<file path="config.mk">
export PLATFORM = asap7
export DESIGN_NAME = lif_array
export DESIGN_NICKNAME = d
export VERILOG_FILES = /design/src/rtl/lif_pkg.sv /design/src/rtl/lif_update.sv /design/src/rtl/lif_array.sv
export SDC_FILE = /design/constraint.sdc
export NUM_CORES = 2
export LEC_CHECK = 0
export BUFFER_PORTS_ARGS = -buffer_cell BUFx3_ASAP7_75t_R
export CORE_MARGIN = 1
export CORE_UTILIZATION = 30
export CORNER = TC
export DETAILED_ROUTE_END_ITERATION = 10
export PLACE_DENSITY = 0.54
export SLEW_MARGIN = 30
export SYNTH_ARGS = -nofsm -noshare
export SYNTH_HDL_FRONTEND = slang
export SYNTH_SLANG_ARGS = --single-unit
</file>
<file path="constraint.sdc">
# times in ps, capacitances in fF
create_clock -name clk -period 2920 [get_ports clk]
set_input_delay 146 -clock clk [delete_from_list [all_inputs] [get_ports clk]]
set_output_delay 146 -clock clk [all_outputs]
set_load 0.5 [all_outputs]
</file>
<file path="src/rtl/lif_pkg.sv">
// Shared types and helpers for the leaky integrate-and-fire neuron array:
// sweep FSM encoding, signed saturation and minimum-one width calculation.
package lif_pkg;

  typedef enum logic {
    ST_IDLE  = 1'b0,
    ST_SWEEP = 1'b1
  } lif_state_e;

  // Width of an index or counter, never less than one bit.
  function automatic int clog2_min1(input int n);
    int r;
    r = $clog2(n);
    return (r < 1) ? 1 : r;
  endfunction

  // Clamp a wide signed value into the range of a w-bit signed number.
  function automatic logic signed [63:0] saturate(input logic signed [63:0] x,
                                                  input int w);
    logic signed [63:0] hi;
    logic signed [63:0] lo;
    hi = (64'sd1 <<< (w - 1)) - 64'sd1;
    lo = -(64'sd1 <<< (w - 1));
    if (x > hi) return hi;
    if (x < lo) return lo;
    return x;
  endfunction

endpackage

</file>
<file path="src/rtl/lif_update.sv">
// Combinational single-neuron step: leak, integrate, threshold and refractory.
// One instance is time-shared across every neuron of the array.
module lif_update
  import lif_pkg::*;
#(
  parameter int WIDTH      = 16,
  parameter int V_THRESH   = 16384,
  parameter int LEAK_SHIFT = 4,
  parameter int REFRACTORY = 10,
  parameter int RESET_MODE = 0,
  parameter int RW         = 4
) (
  input  logic signed [WIDTH-1:0] v_i,
  input  logic signed [WIDTH-1:0] acc_i,
  input  logic        [RW-1:0]    rc_i,
  output logic signed [WIDTH-1:0] v_o,
  output logic        [RW-1:0]    rc_o,
  output logic                    spike_o
);

  localparam int LS = (LEAK_SHIFT < 1)         ? 1 :
                      (LEAK_SHIFT > WIDTH - 1) ? WIDTH - 1 : LEAK_SHIFT;
  localparam logic signed [WIDTH-1:0] THR = WIDTH'(V_THRESH);

  logic signed [WIDTH+1:0] v_ext;
  logic signed [WIDTH+1:0] acc_ext;
  logic signed [WIDTH+1:0] sum;
  logic signed [63:0]      vn_wide;
  logic signed [WIDTH-1:0] vn;

  always_comb begin
    v_ext   = (WIDTH+2)'(v_i);
    acc_ext = (WIDTH+2)'(acc_i);
    // Two guard bits keep V + ACC - leak exact before clamping.
    sum     = v_ext + acc_ext - (v_ext >>> LS);
    vn_wide = saturate(64'(sum), WIDTH);
    vn      = vn_wide[WIDTH-1:0];

    v_o     = v_i;
    rc_o    = rc_i;
    spike_o = 1'b0;
    if (rc_i != '0) begin
      rc_o = rc_i - RW'(1);
    end else if (vn >= THR) begin
      spike_o = 1'b1;
      rc_o    = RW'(REFRACTORY);
      v_o     = (RESET_MODE == 1) ? (vn - THR) : '0;
    end else begin
      v_o = vn;
    end
  end

endmodule

</file>
<file path="src/rtl/lif_array.sv">
// Array of LIF neurons: events accumulate while idle, and each tick launches
// one sequential sweep that updates every neuron through a shared datapath.
module lif_array
  import lif_pkg::*;
#(
  parameter int N_NEURONS  = 16,
  parameter int WIDTH      = 16,
  parameter int V_THRESH   = 16384,
  parameter int LEAK_SHIFT = 4,
  parameter int REFRACTORY = 10,
  parameter int RESET_MODE = 0,
  localparam int IDX_W     = clog2_min1(N_NEURONS),
  localparam int RW        = clog2_min1(REFRACTORY + 1)
) (
  input  logic                    clk,
  input  logic                    rst,
  // Event handshake: an event transfers in any cycle where in_valid and
  // in_ready are both high; in_ready is high exactly while no sweep runs.
  input  logic                    in_valid,
  output logic                    in_ready,
  input  logic [IDX_W-1:0]        in_idx,
  input  logic signed [WIDTH-1:0] in_weight,
  input  logic                    tick,
  output logic                    busy,
  output logic                    sweep_done,
  output logic                    spike_valid,
  output logic [IDX_W-1:0]        spike_idx,
  output logic                    upd_valid,
  output logic [IDX_W-1:0]        upd_idx,
  output logic signed [WIDTH-1:0] upd_v
);

  lif_state_e state_q, state_d;
  logic [IDX_W-1:0] cnt_q, cnt_d;

  logic signed [WIDTH-1:0] v_q   [N_NEURONS];
  logic signed [WIDTH-1:0] acc_q [N_NEURONS];
  logic        [RW-1:0]    rc_q  [N_NEURONS];

  logic signed [WIDTH-1:0] v_new;
  logic        [RW-1:0]    rc_new;
  logic                    spike_new;

  logic                    sweep_last;
  logic                    accept;
  logic [31:0]             idx_ext;
  logic signed [WIDTH:0]   acc_sum;
  logic signed [63:0]      acc_wide;
  logic signed [WIDTH-1:0] acc_sat;

  logic                    upd_valid_q, upd_valid_d;
  logic [IDX_W-1:0]        upd_idx_q, upd_idx_d;
  logic signed [WIDTH-1:0] upd_v_q, upd_v_d;
  logic                    spike_valid_q, spike_valid_d;
  logic [IDX_W-1:0]        spike_idx_q, spike_idx_d;
  logic                    sweep_done_q, sweep_done_d;

  lif_update #(
    .WIDTH      (WIDTH),
    .V_THRESH   (V_THRESH),
    .LEAK_SHIFT (LEAK_SHIFT),
    .REFRACTORY (REFRACTORY),
    .RESET_MODE (RESET_MODE),
    .RW         (RW)
  ) u_update (
    .v_i     (v_q[cnt_q]),
    .acc_i   (acc_q[cnt_q]),
    .rc_i    (rc_q[cnt_q]),
    .v_o     (v_new),
    .rc_o    (rc_new),
    .spike_o (spike_new)
  );

  assign in_ready = (state_q == ST_IDLE);
  assign busy     = (state_q == ST_SWEEP);
  assign accept   = in_valid && in_ready;

  always_comb begin
    idx_ext  = 32'(in_idx);
    acc_sum  = (WIDTH+1)'(acc_q[in_idx]) + (WIDTH+1)'(in_weight);
    acc_wide = saturate(64'(acc_sum), WIDTH);
    acc_sat  = acc_wide[WIDTH-1:0];
  end

  always_comb begin
    state_d       = state_q;
    cnt_d         = cnt_q;
    sweep_last    = (cnt_q == IDX_W'(N_NEURONS - 1));
    upd_valid_d   = 1'b0;
    upd_idx_d     = upd_idx_q;
    upd_v_d       = upd_v_q;
    spike_valid_d = 1'b0;
    spike_idx_d   = spike_idx_q;
    sweep_done_d  = 1'b0;
    case (state_q)
      ST_IDLE: begin
        if (tick) begin
          state_d = ST_SWEEP;
          cnt_d   = '0;
        end
      end
      ST_SWEEP: begin
        upd_valid_d = 1'b1;
        upd_idx_d   = cnt_q;
        upd_v_d     = v_new;
        if (spike_new) begin
          spike_valid_d = 1'b1;
          spike_idx_d   = cnt_q;
        end
        cnt_d = cnt_q + IDX_W'(1);
        if (sweep_last) begin
          state_d      = ST_IDLE;
          cnt_d        = '0;
          sweep_done_d = 1'b1;
        end
      end
      default: state_d = ST_IDLE;
    endcase
  end

  always_ff @(posedge clk or posedge rst) begin
    if (rst) begin
      state_q       <= ST_IDLE;
      cnt_q         <= '0;
      upd_valid_q   <= 1'b0;
      upd_idx_q     <= '0;
      upd_v_q       <= '0;
      spike_valid_q <= 1'b0;
      spike_idx_q   <= '0;
      sweep_done_q  <= 1'b0;
    end else begin
      state_q       <= state_d;
      cnt_q         <= cnt_d;
      upd_valid_q   <= upd_valid_d;
      upd_idx_q     <= upd_idx_d;
      upd_v_q       <= upd_v_d;
      spike_valid_q <= spike_valid_d;
      spike_idx_q   <= spike_idx_d;
      sweep_done_q  <= sweep_done_d;
    end
  end

  // Sweep writes and event accumulation never overlap: events only land in IDLE.
  always_ff @(posedge clk or posedge rst) begin
    if (rst) begin
      for (int i = 0; i < N_NEURONS; i++) begin
        v_q[i]   <= '0;
        acc_q[i] <= '0;
        rc_q[i]  <= '0;
      end
    end else if (state_q == ST_SWEEP) begin
      v_q[cnt_q]   <= v_new;
      rc_q[cnt_q]  <= rc_new;
      acc_q[cnt_q] <= '0;
    end else if (accept && (idx_ext < 32'(N_NEURONS))) begin
      acc_q[in_idx] <= acc_sat;
    end
  end

  assign upd_valid   = upd_valid_q;
  assign upd_idx     = upd_idx_q;
  assign upd_v       = upd_v_q;
  assign spike_valid = spike_valid_q;
  assign spike_idx   = spike_idx_q;
  assign sweep_done  = sweep_done_q;

endmodule

</file>
==> run metrics <==
vias in the first global route=around 34000; Synth Instances=3886; worst vdd ir=2.46 mV; simple-gate share of the synthesized area=0.215; Worst Max-Slew Pin Slew=~230 ps; Required @ worst endpoint=2997 ps; Slew Viols, Final=0; Num CTS Buffers=36; CTS sink cnt=608; DRT M2 WL=6.31 mm; total gr overflow=0; hold wc startpoint=acc_q[1]; Synth Cell Area=540 µm²; compound-gate portion of the synthesized area=0.258; adder-cell share of the synthesized area=0.0111; H-tree Lvls=2; CP Launch Point=cnt_q[0]; post_cts resized=0; final setup TNS=0 ps; Worst path most repeated cell=AO21x1; Final Hold Fails=0; drt pass-1 iters=4; critical path arrival=1208 ps; routed vias/inst=8.62; fill cell count=8150; IO buf count=52; Reg clk slew, reported paths=19 ps; reg2reg start=cnt_q[0]; Final ANT Viol Nets=0; part of the power in registers=0.250; reported net switching power=0.000893 W; final worst path period share=0.387; WL per Instance=~3.5 µm; clk_skew=between 10 and 15 ps; crit-path max cell delay=91 ps; f_max=a little under 900 MHz; Layout Area Growth over Synthesis=8.78%; routed length on M4=1.70 mm; Seq/Total Area, Yosys=0.427; yosys warns=1; xor-xnor portion of the synthesized cell area=0.0155; worst hold stages=1; Multi-input gate area=269 µm²; Pwr per Cell Area=3400 nW/µm²; core box area=1780 µm²; slowest CP cell=AO22x1; Vias=41029; I/O pins=53; hold-fix buffer count after cts=0; row cnt=156; first-pass GRT wire length=23.3 mm; worst-path cell chain=INVx4 -> BUFx3 -> BUFx3 -> NAND2x1 -> OA211x2 -> OR3x1 -> AND3x1 -> AO21x1 -> FAx1 -> INVx1 -> FAx1 -> MAJx2 -> MAJx2 -> OA211x2 -> OA31x2 -> AOI211x1 -> AO21x1 -> XNOR2x2 -> INVx1 -> AO21x1 -> AO22x1 -> OA21x2; Worst Setup End Kind=flop; postcts setup bufs=0; Worst path depth=22; CTS tree=done; fin crit period=1131 ps; DR iter-0 viols=1078; Root Driver=BUFx8; M3 wire length=8.33 mm; Die H=44.4 µm; RSZ-0062 raised after global routing=false; Reg area=230 µm²; Cell Count Post-Placement=4674; largest net degree at the start of global routing=around 160; Buf+Inv Stages, Crit Path=5; P_int=0.00110 W; DP Wirelength=10.3 mm; synthesized area per cell=0.139 µm²; Final Util=0.329; Longest Clk Path Bufs=3; asr flop ratio synth=1.00; Reg2Reg Setup Slack=1789 ps; Slew headroom=0.275; commonest non-fill, non-tap cells in the layout=608 x DFFASRHQNx1, 608 x TIEHIx1, 567 x NAND2x1, 396 x OA21x2, 337 x OR3x1; Post-route DRC=0; flops & latches, synth=608; Most used DFF post-synth=DFFASRHQNx1; Die X-Extent=44.4 µm; Clk Latency, worst-skew pair=101 ps; Max Cap Viol=0; Final setup viols=0; power share of the clock group=0.098; DRT Wirelength=16.6 mm; share of cells above drive strength 1=0.260; largest family of logic cells by synthesized area=compound AO/OA/AOI/OAI gates; Logic pwr share=0.653; routability cong.=0.578; fin nets=4384; Hold Crit Class=flop to flop; critical path startpoint category=flop; critical path class=flop to flop; CP delay by family, top=compound AO/OA/AOI/OAI gates; Sw Share=0.448; Lkg Pwr=409 nW; R2R depth=22; total global-route track usage=0.0978; CP max FO=58; post-route non-filler standard cell count=4758; die area=1970 µm²; Netlist cell types=47; outcome=completed; antenna cells=0; Initial Utilization=0.303
cell families after synthesis:
group	after synthesis
AOI/OAI and AO/OA	1253
adders and majority gates	35
DFF	608
xor gates and xnor gates	52
other	1
and+or+nand+nor	1311
buffers and inverters	626
power groups by stage:
stage,sequential (W),combinational [W],clock [W]
after floorplan,0.000498,0.00113,0
after global placement,0.000503,0.00127,0
final,0.000498,0.00130,0.000194
after global routing,0.000504,0.00135,0.000202
after detailed placement,0.000502,0.00128,0
after CTS,0.000498,0.00129,0.000195
registers in the layout, summed over array words and instances, names as in the netlist, 4 cells and up:
register   cells
upd_idx        4
acc_q        256
rc_q          64
upd_v         16
v_q          256
spike_idx      4
cnt_q          4
path summary, 6_finish.rpt:
check,endpoint
max in group asynchronous,v_q[214]
min reg2reg,acc_q[1]
max reg2reg,v_q[37]
max,v_q[37]
min,acc_q[1]
min in group asynchronous,acc_q[178]
metrics by stage:
| step | power [W] | setup WS (ps) | hold slack [ps] | instance area, µm² |
|---|---|---|---|---|
| finish | 0.00199 | 1789 | 57.5 | 587 |
| CTS | 0.00198 | 1811 | 57.7 | 581 |
| global route | 0.00206 | 1762 | 59.2 | 587 |
| detailed placement | 0.00178 | 1779 | 58.2 | 566 |
| global placement | 0.00178 | 1791 | 57.6 | 559 |
| floorplan | 0.00163 | 1072 | 55.6 | 566 |
Yosys cell counts (all sizes together), types with 2 or more instances:
library cell  number  area, µm²
NOR2             111       9.71
OR4               33       3.37
XOR2              10       1.62
DFFASRHQN        608        230
AND2             111       9.71
AOI21             14       1.63
AND4              27       2.78
OA211            263       30.7
FA                19       3.88
OA31               3      0.656
AND3              87       7.61
XNOR2             42       6.75
AO22              19       2.49
AOI22              2      0.292
OA21             396       40.4
OAI22             52       7.58
AO211              2      0.467
OR3              337       29.5
NAND2            567       49.6
OR2               35       3.06
INV              276       12.1
OA33               5      0.729
AO31               3      0.700
OA22              15       2.19
OA221              2      0.467
MAJ               16       2.10
NOR3               2      0.452
AO32              36       4.20
AOI211             6       1.05
BUF              350       27.7
AO221              6      0.875
AO21             191       16.7
OAI21            237       27.6
area by class of cell:
type / count / share of cell area
tie cells: 608 / 0.0453
well taps: 391 / 0.0194
inverters: 276 / 0.0208
repair buffers: 160 / 0.0378
flip-flops and latches: 608 / 0.393
clock buffers: 54 / 0.0237
multi-input cells: 2651 / 0.459
clock inverters: 10 / 0.00159
metal layers:
layer  vias to the layer above  share of wire  GRT usage
M7                           -        0.00066   0.000703
M6                           4        0.00042          0
M5                          11          0.015     0.0107
M4                         224           0.10     0.0189
M3                        2964           0.50      0.206
M2                       24222           0.38      0.239
M1                       13604              -          -
Note: power is estimated with default switching activity, not from simulation.
